`src/rtl/serial_add_pkg.sv`:
```
// Shared types and helpers for the serial adder controller.
// Holds the FSM encoding, the bits-per-step constant and the counter sizing.
package serial_add_pkg;

  typedef enum logic [1:0] {IDLE, RUN, DONE} state_t;

  localparam int STEP_BITS = 2;

  // Step counter width; never narrower than one bit, even when there is a single step.
  function automatic int cnt_width(input int width);
    int steps;
    steps = width / STEP_BITS;
    return (steps <= 2) ? 1 : $clog2(steps);
  endfunction

endpackage

```
`src/rtl/two_adder.sv`:
```
// Two-bit ripple slice built from two full-adder cells; purely combinational.
module two_adder (
  input  logic a0,
  input  logic a1,
  input  logic b0,
  input  logic b1,
  input  logic cin,
  output logic s0,
  output logic s1,
  output logic cout
);

  logic c1;

  assign s0   = a0 ^ b0 ^ cin;
  assign c1   = (a0 & b0) | (cin & (a0 ^ b0));
  assign s1   = a1 ^ b1 ^ c1;
  assign cout = (a1 & b1) | (c1 & (a1 ^ b1));

endmodule

```
`src/rtl/serial_add_seq.sv`:
```
// Multi-cycle WIDTH-bit adder: one two-bit slice reused for WIDTH/2 cycles,
// LSB pair first, with valid/ready handshakes on both sides.
module serial_add_seq
  import serial_add_pkg::*;
#(
  parameter int WIDTH = 8
) (
  input  logic             clk,
  input  logic             rst,
  input  logic             in_valid,
  output logic             in_ready,
  input  logic [WIDTH-1:0] a,
  input  logic [WIDTH-1:0] b,
  input  logic             cin,
  output logic             out_valid,
  input  logic             out_ready,
  output logic [WIDTH-1:0] sum,
  output logic             cout,
  output logic             busy
);

  localparam int STEPS = WIDTH / STEP_BITS;
  localparam int CW    = cnt_width(WIDTH);

  if (WIDTH < 2 || (WIDTH % 2) != 0) begin : g_width_chk
    $fatal(1, "serial_add_seq: WIDTH must be even and >= 2");
  end

  state_t          state, state_nx;
  logic [CW-1:0]   count;
  logic            carry;
  logic [WIDTH-1:0] a_sh, b_sh, sum_sh, sum_nx;
  logic            s0, s1, sc;
  logic            accept, last;

  two_adder u_slice (
    .a0   (a_sh[0]),
    .a1   (a_sh[1]),
    .b0   (b_sh[0]),
    .b1   (b_sh[1]),
    .cin  (carry),
    .s0   (s0),
    .s1   (s1),
    .cout (sc)
  );

  // New pair enters at the top; after STEPS shifts the LSB pair sits at bit 0.
  assign sum_nx = (sum_sh >> STEP_BITS) | (WIDTH'({s1, s0}) << (WIDTH - STEP_BITS));

  assign accept    = in_valid & in_ready;
  assign last      = (count == CW'(STEPS - 1));
  assign in_ready  = (state == IDLE);
  assign out_valid = (state == DONE);
  assign busy      = (state != IDLE);

  always_ff @(posedge clk or posedge rst) begin
    if (rst) state <= IDLE;
    else     state <= state_nx;
  end

  always_comb begin
    state_nx = state;
    case (state)
      IDLE:    if (accept)    state_nx = RUN;
      RUN:     if (last)      state_nx = DONE;
      DONE:    if (out_ready) state_nx = IDLE;
      default:                state_nx = IDLE;
    endcase
  end

  // sum/cout are only written on the final step, so they stay stable in DONE
  // and keep the previous result through IDLE and the next RUN.
  always_ff @(posedge clk or posedge rst) begin
    if (rst) begin
      count  <= '0;
      carry  <= 1'b0;
      a_sh   <= '0;
      b_sh   <= '0;
      sum_sh <= '0;
      sum    <= '0;
      cout   <= 1'b0;
    end else if (accept) begin
      a_sh   <= a;
      b_sh   <= b;
      carry  <= cin;
      count  <= '0;
      sum_sh <= '0;
    end else if (state == RUN) begin
      a_sh   <= a_sh >> STEP_BITS;
      b_sh   <= b_sh >> STEP_BITS;
      sum_sh <= sum_nx;
      carry  <= sc;
      count  <= count + 1'b1;
      if (last) begin
        sum  <= sum_nx;
        cout <= sc;
      end
    end
  end

endmodule

```
`config.mk`:
```
export PLATFORM = asap7
export DESIGN_NAME = serial_add_seq
export DESIGN_NICKNAME = d
export VERILOG_FILES = /design/src/rtl/serial_add_pkg.sv /design/src/rtl/two_adder.sv /design/src/rtl/serial_add_seq.sv
export SDC_FILE = /design/constraint.sdc
export NUM_CORES = 1
export LEC_CHECK = 0
export BUFFER_PORTS_ARGS = -buffer_cell BUFx2_ASAP7_75t_R
export CAP_MARGIN = 20
export CELL_PAD_IN_SITES_DETAIL_PLACEMENT = 2
export CELL_PAD_IN_SITES_GLOBAL_PLACEMENT = 2
export CORE_ASPECT_RATIO = 1.4
export CORE_MARGIN = 0.75
export CORE_UTILIZATION = 39
export CORNER = BC
export DETAILED_ROUTE_END_ITERATION = 16
export HOLD_SLACK_MARGIN = 6.0
export PLACE_DENSITY = 0.92
export SLEW_MARGIN = 20
export SYNTH_ARGS = -nofsm -noshare
export SYNTH_HDL_FRONTEND = slang
export SYNTH_HIERARCHICAL = 1
export SYNTH_MINIMUM_KEEP_SIZE = 0
export SYNTH_SLANG_ARGS = --single-unit
export TNS_END_PERCENT = 100
```
`constraint.sdc`:
```
# times in ps, capacitances in fF
create_clock -name clk -period 190 [get_ports clk]
set_input_delay 57 -clock clk [delete_from_list [all_inputs] [get_ports clk]]
set_output_delay 57 -clock clk [all_outputs]
set_load 1 [all_outputs]
```
=== Word level (Yosys, flattened, before mapping) ===
Index checks and enable logic that the tools add are counted.

* Register bits: 38
* Bits of input ports: 21
* Output and inout bits: 12
* Word-level logic and storage cells: 47

* Add/subtract/negate cells: 1
* Equal/unequal tests: 6
* Mux-type cells: 14
* Bitwise operators: 13
* Reductions and logical operators: 5

{| class="wikitable"
|+ Operators by type and width
! kind !! count
|-
| 8-bit 2-to-1 mux || 6
|-
| 2-bit 2-to-1 mux || 5
|-
| 6-bit by 8-bit bitwise OR with 8-bit output || 1
|-
| 2-bit one-hot mux with 3 select lines || 1
|-
| 3-bit AND reduction || 2
|-
| 1-bit AND || 5
|-
| 2-bit == test, second input constant || 2
|-
| 2-bit by 1-bit != test with 1-bit output, second input constant || 2
|-
| 2-bit nonzero test || 2
|-
| 1-bit XOR || 4
|-
| 2-bit by 1-bit adder with 2-bit output, second input constant || 1
|-
| 2-bit by 1-bit == test with 1-bit output, second input constant || 1
|-
| 2-bit logical NOT || 1
|-
| 1-bit 2-to-1 mux || 2
|-
| 2-bit != test, second input constant || 1
|-
| 1-bit bitwise OR || 2
|-
| 1-bit inverter || 1
|}

=== Logic depth before layout (Yosys ltp) ===
Gate-level depths: netlist of run 1.

* Word-level depth: 7
* Mapped depth: 7
* Gate-level depth less buffers: 7

=== Hierarchy ===
Netlist of run 1, hierarchy kept.

{| class="wikitable"
|+ By module, submodules not included
! module !! times used !! cells an instance !! area each (um^2) !! seq. area each (um^2)
|-
| serial_add_seq || 1 || 155 || 25.238 || 13.647
|-
| two_adder || 1 || 6 || 0.700 || 0.000
|}

=== Least setup slack after synthesis of run 1 ===
No wires, ideal clock.

* Kind: reg2reg
* Start: register a_sh[0]
* End: register sum_sh[7]
* Setup time: 14.9 ps
* Arrival time: 153.7 ps
* Data required time: 175.1 ps
* Slack: 21.4 ps
* Cell stages (with the launch flop): 7
* Buffers on the path: 0
* Clock period less this slack: 168.6 ps
* Cell sequence: DFFASRHQNx1 INVx1 FAx1 INVx3 FAx1 INVx3 AO32x1

* Longest elaborated chain between the ends: 7
* Elaborated cells between the ends (all ways): 8
* Classes of those cells: mux: 2; bitwise: 6

{| class="wikitable"
|+ RTL lines
! what !! RTL line !! RTL
|-
| start, declared || serial_add_seq.sv:32 || <nowiki>logic [WIDTH-1:0] a_sh, b_sh, sum_sh, sum_nx;</nowiki>
|-
| start signal, assigned || serial_add_seq.sv:89 || <nowiki>a_sh <= a_sh >> STEP_BITS;</nowiki>
|-
| 1-bit XOR || two_adder.sv:16 || <nowiki>assign c1 = (a0 & b0) | (cin & (a0 ^ b0));</nowiki>
|-
| 1-bit AND || two_adder.sv:16 ||
|-
| 1-bit bitwise OR * || two_adder.sv:16 ||
|-
| 1-bit XOR * || two_adder.sv:17 || <nowiki>assign s1 = a1 ^ b1 ^ c1;</nowiki>
|-
| via s1 || serial_add_seq.sv:33 || <nowiki>logic s0, s1, sc;</nowiki>
|-
| 6-bit by 8-bit bitwise OR with 8-bit output * || serial_add_seq.sv:48 || <nowiki>assign sum_nx = (sum_sh >> STEP_BITS) | (WIDTH'({s1, s0}) << (WIDTH - STEP_BITS));</nowiki>
|-
| 8-bit 2-to-1 mux * || serial_add_seq.sv:88 || <nowiki>end else if (state == RUN) begin</nowiki>
|-
| 8-bit 2-to-1 mux * || serial_add_seq.sv:82 || <nowiki>end else if (accept) begin</nowiki>
|-
| end signal, assigned || serial_add_seq.sv:91 || <nowiki>sum_sh <= sum_nx;</nowiki>
|-
| end, declared || serial_add_seq.sv:32 ||
|}

Mark *: on every way through the listed nets, which the timed path passes. The rest lies on a longest branch. The select of a mux whose other input is x is not followed.
A chain may end at the register's enable or synchronous reset.

=== Worst setup path after layout of run 1 ===
* Start: register state[0]
* End: output busy

* Longest elaborated chain between the ends: 1

{| class="wikitable"
|+ RTL lines
! what !! RTL line !! RTL
|-
| start, declared || serial_add_seq.sv:29 || <nowiki>state_t state, state_nx;</nowiki>
|-
| start signal, assigned || serial_add_seq.sv:58 || <nowiki>else state <= state_nx;</nowiki>
|-
| 2-bit nonzero test || serial_add_seq.sv:54 || <nowiki>assign busy = (state != IDLE);</nowiki>
|-
| end, declared || serial_add_seq.sv:19 || <nowiki>output logic busy</nowiki>
|}

Every way passes these cells.

==> out/qor.yml, run 1 <==
setup_viol: 3
num_io_pins: 33
hpwl_um: 409
tritoncts: "done"
nFillCells: 423
leakage_nw: 12.5
rsz0062_at_grt: "true"
cpPeakStageDelay_ps: 60
syn_area_per_cell_um2: 0.161
skew_ps: 3.23
drt-total-wl_um: 524
hold_class: "input pin to flop"
wire_per_inst_um: 1.72
die_w_um: 8.39
arrival_ps: 140
die_height_um: 11.1
violations: "negative setup slack"
cpLargestDelayFamily: "flip-flops"
synth_xor_area_share_pct: 0
relSlewSlack_pct: 72.1
multi_input_area_um2: 9.00
maxCapViolations: 0
final.setup.worst_slack_ps: -7.15
syn2layout_area_growth_pct: 24.0
critPathBufInv: 2
vias_per_cell: 5.61
fin_hold_ws_ps: 29.9
timing.fmax_mhz: 5070
clk_latency_ps: 38
rows: 35
hold_viol_final: 0
drt-pass1-iter-count: 3
port_buffers: 32
critPathMaxFanout: 4
grtUsageTotal_pct: 7.58
die_area_um2: 93.6
peakVddDrop_uv: 6690
grt_max_degree: 37
drc: 0
clkTransAtPathRegs_ps: 25
path_cells: "AND2x4, INVx2, BUFx3"
postRouteAntennaNets: 0
drive_gt1_share_pct: 28.2
regArea_um2: 13.6
worstMarginPinSlew_ps: 89.4
first_global_vias: 1821
min_period_over_period_pct: 104
synth-simple-area-share_pct: 9.95
coreArea_um2: 64.8
synth_compound_area_share_pct: 22.9
final-max-slew-violation-count: 0
nets: 257
grt_overflow: 0
syn_inst: 161
synth_cell_types: 26
synth-seq-cells: 36
path_class: "flop to output pin"
h-tree-depth: 2
synth_fa_ha_area_share_pct: 1.57
end_kind: "output pin"
finalCriticalPeriod_ps: 197
startpoint_type: "flop"
cts.sinks: 36
cts_buffer_depth: 2
cp.required_ps: 133
ctsRootBufferMaster: "BUFx2"
initial_core_util_pct: 40.0
status: "finished, violations left"
cts_made_buffers: 5
gp_congestion: 0.495
powerDensity_nw_per_um2: 46600
m2Wirelength_um: 174
yosysSeqAreaShare_pct: 52.6
syn-cell-area_um2: 25.9
crit_path_top_delay_cell: "DFFASRHQNx1"
synth_comb_area_leader: "compound AO/OA/AOI/OAI gates"
n_antenna_cell: 0
m3WireLength_um: 308
wl_m4_um: 32
ys_warn_count: 33
dr_total_vias: 1704
utilization_pct: 49.6
drt_iter0_drc: 21
grt_pass1_wl_um: 874
-- layer usage --
layer | global-route usage, % | part of all wire [%] | up-vias
M7 | 0 | 0 | -
M1 | - | - | 643
M5 | 1.74 | 1.5 | 0
M4 | 2.55 | 6.1 | 19
M2 | 14.3 | 33 | 984
M3 | 17.9 | 59 | 58
M6 | 0 | 0 | 0
-- final cells by class --
type / count / area share [%]
inverters: 42 / 6.26
flip-flops and latches: 36 / 42.4
clock buffers: 6 / 1.86
clock inverters: 1 / 0.272
repair buffers: 41 / 9.97
tie cells: 36 / 4.90
well taps: 70 / 6.35
multi-input cells: 72 / 28.0
-- cells in the mapped netlist (all sizes together) --
library cell / count / area [µm²]
OA21: 6 / 0.612
OAI21: 1 / 0.117
NOR2: 2 / 0.175
AOI221: 12 / 2.45
TIEHI: 1 / 0.0437
AO221: 1 / 0.160
NOR3: 1 / 0.160
AND4: 1 / 0.117
AO21: 7 / 0.612
AOI21: 4 / 0.467
NAND2: 2 / 0.175
DFFASRHQN: 36 / 13.6
AO22: 1 / 0.131
INV: 42 / 2.00
AND3: 18 / 1.57
BUF: 10 / 1.31
AND2: 3 / 0.379
FA: 2 / 0.408
AO32: 7 / 0.816
OAI22: 4 / 0.583
-- logic make-up (layout without fill, tap and decap cells) --
group	Yosys count	count (layout)
buffers and inverters	52	90
other	1	36
and+or+nand+nor	27	27
AOI/OAI and AO/OA	43	43
DFF	36	36
adders and majority gates	2	2
-- stage by stage --
| stage | setup WS, ps | power [mW] | std cells | cell area (µm²) | setup TNS (ps) |
|---|---|---|---|---|---|
| final | -7.15 | 1.50 | 304 | 32.2 | -12.1 |
| after global routing | -14.0 | 1.56 | 304 | 32.2 | -32.0 |
| after CTS | -9.52 | 1.51 | 304 | 32.2 | -18.9 |
| after detailed placement | 12.1 | 1.33 | 295 | 31.2 | 0 |
| after global placement | 17.8 | 1.30 | 295 | 31.2 | 0 |
| after floorplan | 21.4 | 1.24 | 196 | 27.5 | 0 |
-- cell usage in the layout, fill, tap and decap left out --
master and instances:
INVx1 36, DFFASRHQNx1 36, TIEHIx1 36, BUFx2 35
AND3x1 18, AOI221x1 12, BUFx3 10, AO21x1 7
AO32x1 7, OA21x2 6, OAI22x1 4, AOI21x1 4
INVx3 4, NAND2x1 2, INVx4 2, AND2x4 2
FAx1 2, NOR3x1 1, OAI21x1 1, NOR2x2 1
AO22x1 1, AND2x2 1, AND4x2 1, AO221x2 1
NOR2x1 1, INVx2 1, BUFx12 1, BUFx6f 1
-- sequential cells by signal, summed over array words and instances (netlist names) --
| name | flops |
|---|---|
| a_sh | 8 |
| b_sh | 8 |
| sum | 8 |
| sum_sh | 6 |
| count | 2 |
| state | 2 |
| carry | 1 |
| cout | 1 |
-- what timing repair did --
action	4_1_cts	5_1_grt
endpoints found under the hold margin	0	0
resized for setup	4	0
pin swaps	1	1
hold buffers	0	0
setup buffers	2	0
setup endpoints to repair	3	3
-- path summary, 6_finish.rpt --
kind | slack [ps] | depth (start not counted) | startpoint | to
setup / recovery | -7 | 3 | state[0] | busy
hold / removal | 30 | 2 | b[6] | b_sh[6]
setup reg to reg | 7 | 6 | a_sh[0] | sum_sh[7]
hold reg to reg | 36 | 1 | sum_sh[7] | sum_sh[5]
max in group asynchronous | 125 | 3 | rst | state[1]
min in group asynchronous | 41 | 3 | rst | sum[5]
-- report_power, final --
part	internal [mW]	switching (mW)
Sequential	0.483	0.111
Combinational	0.340	0.396
Clock	0.0745	0.0965
Total	0.897	0.603
No activity file was read; power rests on OpenSTA's default activity.
==> inputs of run 2 (changes only) <==
==> constraint.sdc (replaced) <==
# times in ps, capacitances in fF
create_clock -name clk -period 190 [get_ports clk]
set_input_delay 19 -clock clk [delete_from_list [all_inputs] [get_ports clk]]
set_output_delay 19 -clock clk [all_outputs]
set_load 1 [all_outputs]
==> run 2 against run 1 <==
Compared with the run above:
- the flow now finishes without violations
- sequential power about the same
- global-route usage up 0.36 points
- clock-buffer cell count up 2
- register-to-register slack about the same
- clock skew up 0.30 ps
- sequential cell count unchanged
- wire length up 7.6%
- critical path depth up 3
- fmax up 8.2%
==> out/qor.yml, run 2 (synthesized netlist as in run 1, its figures left out) <==
status: "finished clean"
p_comb_share_pct: 49.5
leakage_nw: 13.3
worstMarginPinSlew_ps: 97.0
wire_per_inst_um: 1.76
die_height_um: 11.1
power_frac_clock_pct: 10.9
postRouteAntennaNets: 0
peakVddDrop_uv: 7620
dr_total_vias: 1755
drt_iter0_drc: 17
arrival_ps: 207
final_common_cell: "BUFx2"
vias_per_cell: 5.47
cts_made_buffers: 5
setup_tns_ps: 0
maxCapViolations: 0
coreArea_um2: 64.8
grt_max_degree: 23
tritoncts: "done"
drt-total-wl_um: 564
routed.top_layer: "M5"
first_global_vias: 1913
p_switching_uw: 596
r2r_slack_ps: 8
critPathMaxFanout: 2
n_antenna_cell: 0
die_w_um: 8.39
hpwl_um: 411
wl_m4_um: 30
timing.fmax_mhz: 5490
ctsRootBufferMaster: "BUFx2"
h-tree-depth: 2
clk_latency_ps: 38
drive_gt1_share_pct: 32.3
switching_share_pct: 40.0
m2Wirelength_um: 183
drt-pass1-iter-count: 3
cts.sinks: 36
syn2layout_area_growth_pct: 28.3
layout_common_cells: "BUFx2, INVx1, DFFASRHQNx1, TIEHIx1, AND3x1"
clkTransAtPathRegs_ps: 24
p_int_uw: 896
startpoint_type: "flop"
setup_viol: 0
skew_ps: 3.53
m3WireLength_um: 335
hold_class: "input pin to flop"
min_period_over_period_pct: 95.9
rsz0062_at_grt: "false"
gp_congestion: 0.496
cp.required_ps: 215
seqPwrFrac_pct: 39.6
relSlewSlack_pct: 69.7
hold_viol_final: 0
grtUsageTotal_pct: 7.94
grt_overflow: 0
top_regs: "a_sh x8, b_sh x8, sum x8"
rows: 35
grt_pass1_wl_um: 913
powerDensity_nw_per_um2: 44900
end_kind: "flop"
port_buffers: 32
cts_buffer_depth: 2
initial_core_util_pct: 40.0
path_class: "flop to flop"
num_io_pins: 33
die_area_um2: 93.6
nets: 273
finalCriticalPeriod_ps: 182
drc: 0
final-max-slew-violation-count: 0
fin_hold_ws_ps: 7.27
==> run 2: power by group through the flow <==
stage          clock [mW]  sequential (mW)  combinational (mW)
2_1_floorplan           0            0.587               0.653
3_3_place_gp            0            0.604               0.687
3_5_place_dp            0            0.610               0.706
4_1_cts             0.165            0.601               0.714
5_1_grt             0.173            0.600               0.780
6_report            0.162            0.591               0.740
==> run 2: final timing paths <==
path | startpoint | endpoint | depth (start not counted)
setup reg to reg | a_sh[0] | sum_sh[7] | 6
setup / recovery | a_sh[0] | sum_sh[7] | 6
min in group asynchronous | rst | b_sh[1] | 3
hold / removal | a[3] | a_sh[3] | 4
max in group asynchronous | rst | sum[3] | 4
hold reg to reg | sum_sh[7] | sum_sh[5] | 1
==> run 2: per-layer routing <==
| metal | vias up | track usage (%) |
|---|---|---|
| M7 | - | 0 |
| M1 | 676 | - |
| M3 | 58 | 19.2 |
| M2 | 1005 | 13.9 |
| M4 | 16 | 2.55 |
| M5 | 0 | 2.47 |
| M6 | 0 | 0 |
==> run 2: layout make-up <==
type                    count  area (µm²)
flip-flops and latches     36        13.6
clock buffers               8       0.685
inverters                  42        2.00
tie cells                  36        1.57
fillers                   439        31.5
repair buffers             57        4.39
multi-input cells          72        8.94
well taps                  70        2.04
==> run 2: stage by stage <==
stage          cells  cell area [µm²]  utilization [%]  worst slack, ps  power (mW)
3_3_place_gp     293             31.0             47.9             18.2        1.29
6_report         321             33.3             51.3             7.83        1.49
3_5_place_dp     293             31.0             47.9             10.3        1.32
2_1_floorplan    196             27.5                -             21.4        1.24
4_1_cts          316             32.8             50.6             1.06        1.48
5_1_grt          321             33.3             51.3             2.06        1.55
==> run 2: worst max-delay path: stages, from the launching register on <==
cell and delay [ps]:
DFFASRHQNx1 48, INVx1 13, FAx1 26, INVx3 8
FAx1 46, INVx3 10, AO32x1 18
==> run 2: what timing repair did <==
| item | CTS | global route |
|---|---|---|
| endpoints found under the setup margin | 0 | 2 |
| endpoints found under the hold margin | 23 | 2 |
| hold buffers | 15 | 2 |
| gates resized for setup | 0 | 0 |
| setup buffers | 0 | 3 |
==> inputs of run 3 (changes only) <==
--- a/config.mk
+++ b/config.mk
@@ -11,11 +11,11 @@
 export CELL_PAD_IN_SITES_GLOBAL_PLACEMENT = 2
 export CORE_ASPECT_RATIO = 1.4
 export CORE_MARGIN = 0.75
-export CORE_UTILIZATION = 39
+export CORE_UTILIZATION = 42
 export CORNER = BC
 export DETAILED_ROUTE_END_ITERATION = 16
 export HOLD_SLACK_MARGIN = 6.0
-export PLACE_DENSITY = 0.92
+export PLACE_DENSITY = 0.95
 export SLEW_MARGIN = 20
 export SYNTH_ARGS = -nofsm -noshare
 export SYNTH_HDL_FRONTEND = slang
==> constraint.sdc (replaced) <==
# times in ps, capacitances in fF
create_clock -name clk -period 210 [get_ports clk]
set_input_delay 21 -clock clk [delete_from_list [all_inputs] [get_ports clk]]
set_output_delay 21 -clock clk [all_outputs]
set_load 1 [all_outputs]
==> run 3 against run 2 <==
Compared with the run above:
- via count is 0.97% lower
- sequential cell count stayed put
- die area is 6.1% lower
- final area is 3.7% lower
- cell count is 5.6% lower
- global-route usage is 0.32 points higher
- critical path depth is 3 lower
- first-iteration DRC count is 94% higher
- core utilization is 1.6 points higher
- combinational power is 14% lower
- hold slack worse by 1.7 ps
- largest power group unchanged
==> out/qor.yml, run 3 (synthesized netlist as in run 1, its figures left out) <==
status: "finished clean"
nets: 258
die_w_um: 8.14
tritoncts: "done"
final.setup.worst_slack_ps: 19.3
layout_common_cells: "BUFx2, INVx1, DFFASRHQNx1, TIEHIx1, AND3x1"
grt_pass1_wl_um: 890
rsz0062_at_grt: "false"
final-max-slew-violation-count: 0
arrival_ps: 170
setup_viol: 0
port_buffers: 32
hpwl_um: 383
cts_setup_buffers: 0
utilization_pct: 53.0
relSlewSlack_pct: 73.7
path_class: "flop to output pin"
use_m4_pct: 2.96
drive_gt1_share_pct: 27.7
leakage_nw: 12.3
drt-pass1-iter-count: 3
cts_buffer_depth: 2
critPathMaxFanout: 18
wl_m4_um: 36
end_kind: "output pin"
coreArea_um2: 60.5
drt_iter0_drc: 33
worstMarginPinSlew_ps: 84.3
vias_per_cell: 5.74
cts_made_buffers: 5
busiest_layer: "M3"
num_io_pins: 33
reg2reg_depth: 6
n_antenna_cell: 0
final_common_cell: "BUFx2"
grt_util_m2_pct: 15.5
clkTransAtPathRegs_ps: 22
m2Wirelength_um: 187
grt_max_degree: 37
syn2layout_area_growth_pct: 23.5
clk_latency_ps: 37
h-tree-depth: 2
grtUsagem3_pct: 19.5
die_area_um2: 87.9
dr_total_vias: 1738
finalCriticalPeriod_ps: 191
die_height_um: 10.8
postRouteAntennaNets: 0
setup_tns_ps: 0
timing.fmax_mhz: 5240
cp.required_ps: 189
initial_core_util_pct: 42.9
first_global_vias: 1819
grtUsageTotal_pct: 8.26
top_regs: "a_sh x8, b_sh x8, sum x8"
drc: 0
wire_per_inst_um: 1.82
skew_ps: 2.79
ctsRootBufferMaster: "BUFx2"
hold_viol_final: 0
hold_class: "input pin to asynchronous set/reset pin"
worstReg2RegStart: "a_sh[0]"
powerDensity_nw_per_um2: 41800
rows: 34
cts.sinks: 36
grt_overflow: 0
gp_congestion: 0.499
r2r_slack_ps: 31
startpoint_type: "flop"
peakVddDrop_uv: 7120
r2r-end: "sum_sh[7]"
post-place-ws_ps: 34.9
maxCapViolations: 0
drt-total-wl_um: 552
m3WireLength_um: 316
min_period_over_period_pct: 90.8
==> run 3: cell count changes in the layout (fill, tap and decap cells not counted), sizes merged <==
cell	delta
BUF	-16
==> run 3: repair_timing <==
| item | in CTS | in global routing |
|---|---|---|
| hold buffers | 6 | 0 |
| endpoints found under the hold margin | 5 | 0 |
| resized for setup | 0 | 0 |
==> run 3: power by group <==
group	internal [mW]	total, mW	switching, mW
Clock	0.0748	0.157	0.0818
Combinational	0.291	0.638	0.347
Sequential	0.437	0.542	0.106
Total	0.802	1.34	0.535
==> run 3: worst max-delay path by stage <==
stage | end | slack (ps) | from | depth (start not counted)
after floorplan | sum_sh[7] | 41 | a_sh[0] | 6
after global placement | sum_sh[7] | 38 | a_sh[0] | 6
after detailed placement | sum_sh[7] | 35 | a_sh[0] | 6
after CTS | busy | 23 | state[1] | 3
after global routing | busy | 14 | state[1] | 3
final | busy | 19 | state[1] | 3
==> run 3: metrics by stage <==
step           power [mW]  cells  instance area [µm²]  hold WS [ps]
2_1_floorplan        1.12    196                 27.5          25.6
4_1_cts              1.34    303                 32.0          6.25
3_5_place_dp         1.19    290                 30.9          37.6
3_3_place_gp         1.16    290                 30.9          37.2
6_report             1.34    303                 32.0          5.56
5_1_grt              1.39    303                 32.0          6.07
==> run 3: area by class of cell <==
cell class,count,area (µm²)
clock buffer,7,0.714
tap,68,1.98
fill,407,28.4
timing repair buffer,42,3.18
multi-input combinational,72,8.94
tie,36,1.57
inverter,42,2.00
sequential,36,13.6
==> run 3: routing by layer <==
metal	part of all wire, %	vias up
M5	2.2	0
M2	34	1002
M3	57	74
M1	-	645
M6	0	0
M4	6.5	17
M7	0	-
==> run 3: worst max-delay path, cell delays in order (launching register included) <==
cell and delay [ps]:
DFFASRHQNx1 70, AND2x4 34, INVx1 10, BUFx2 14
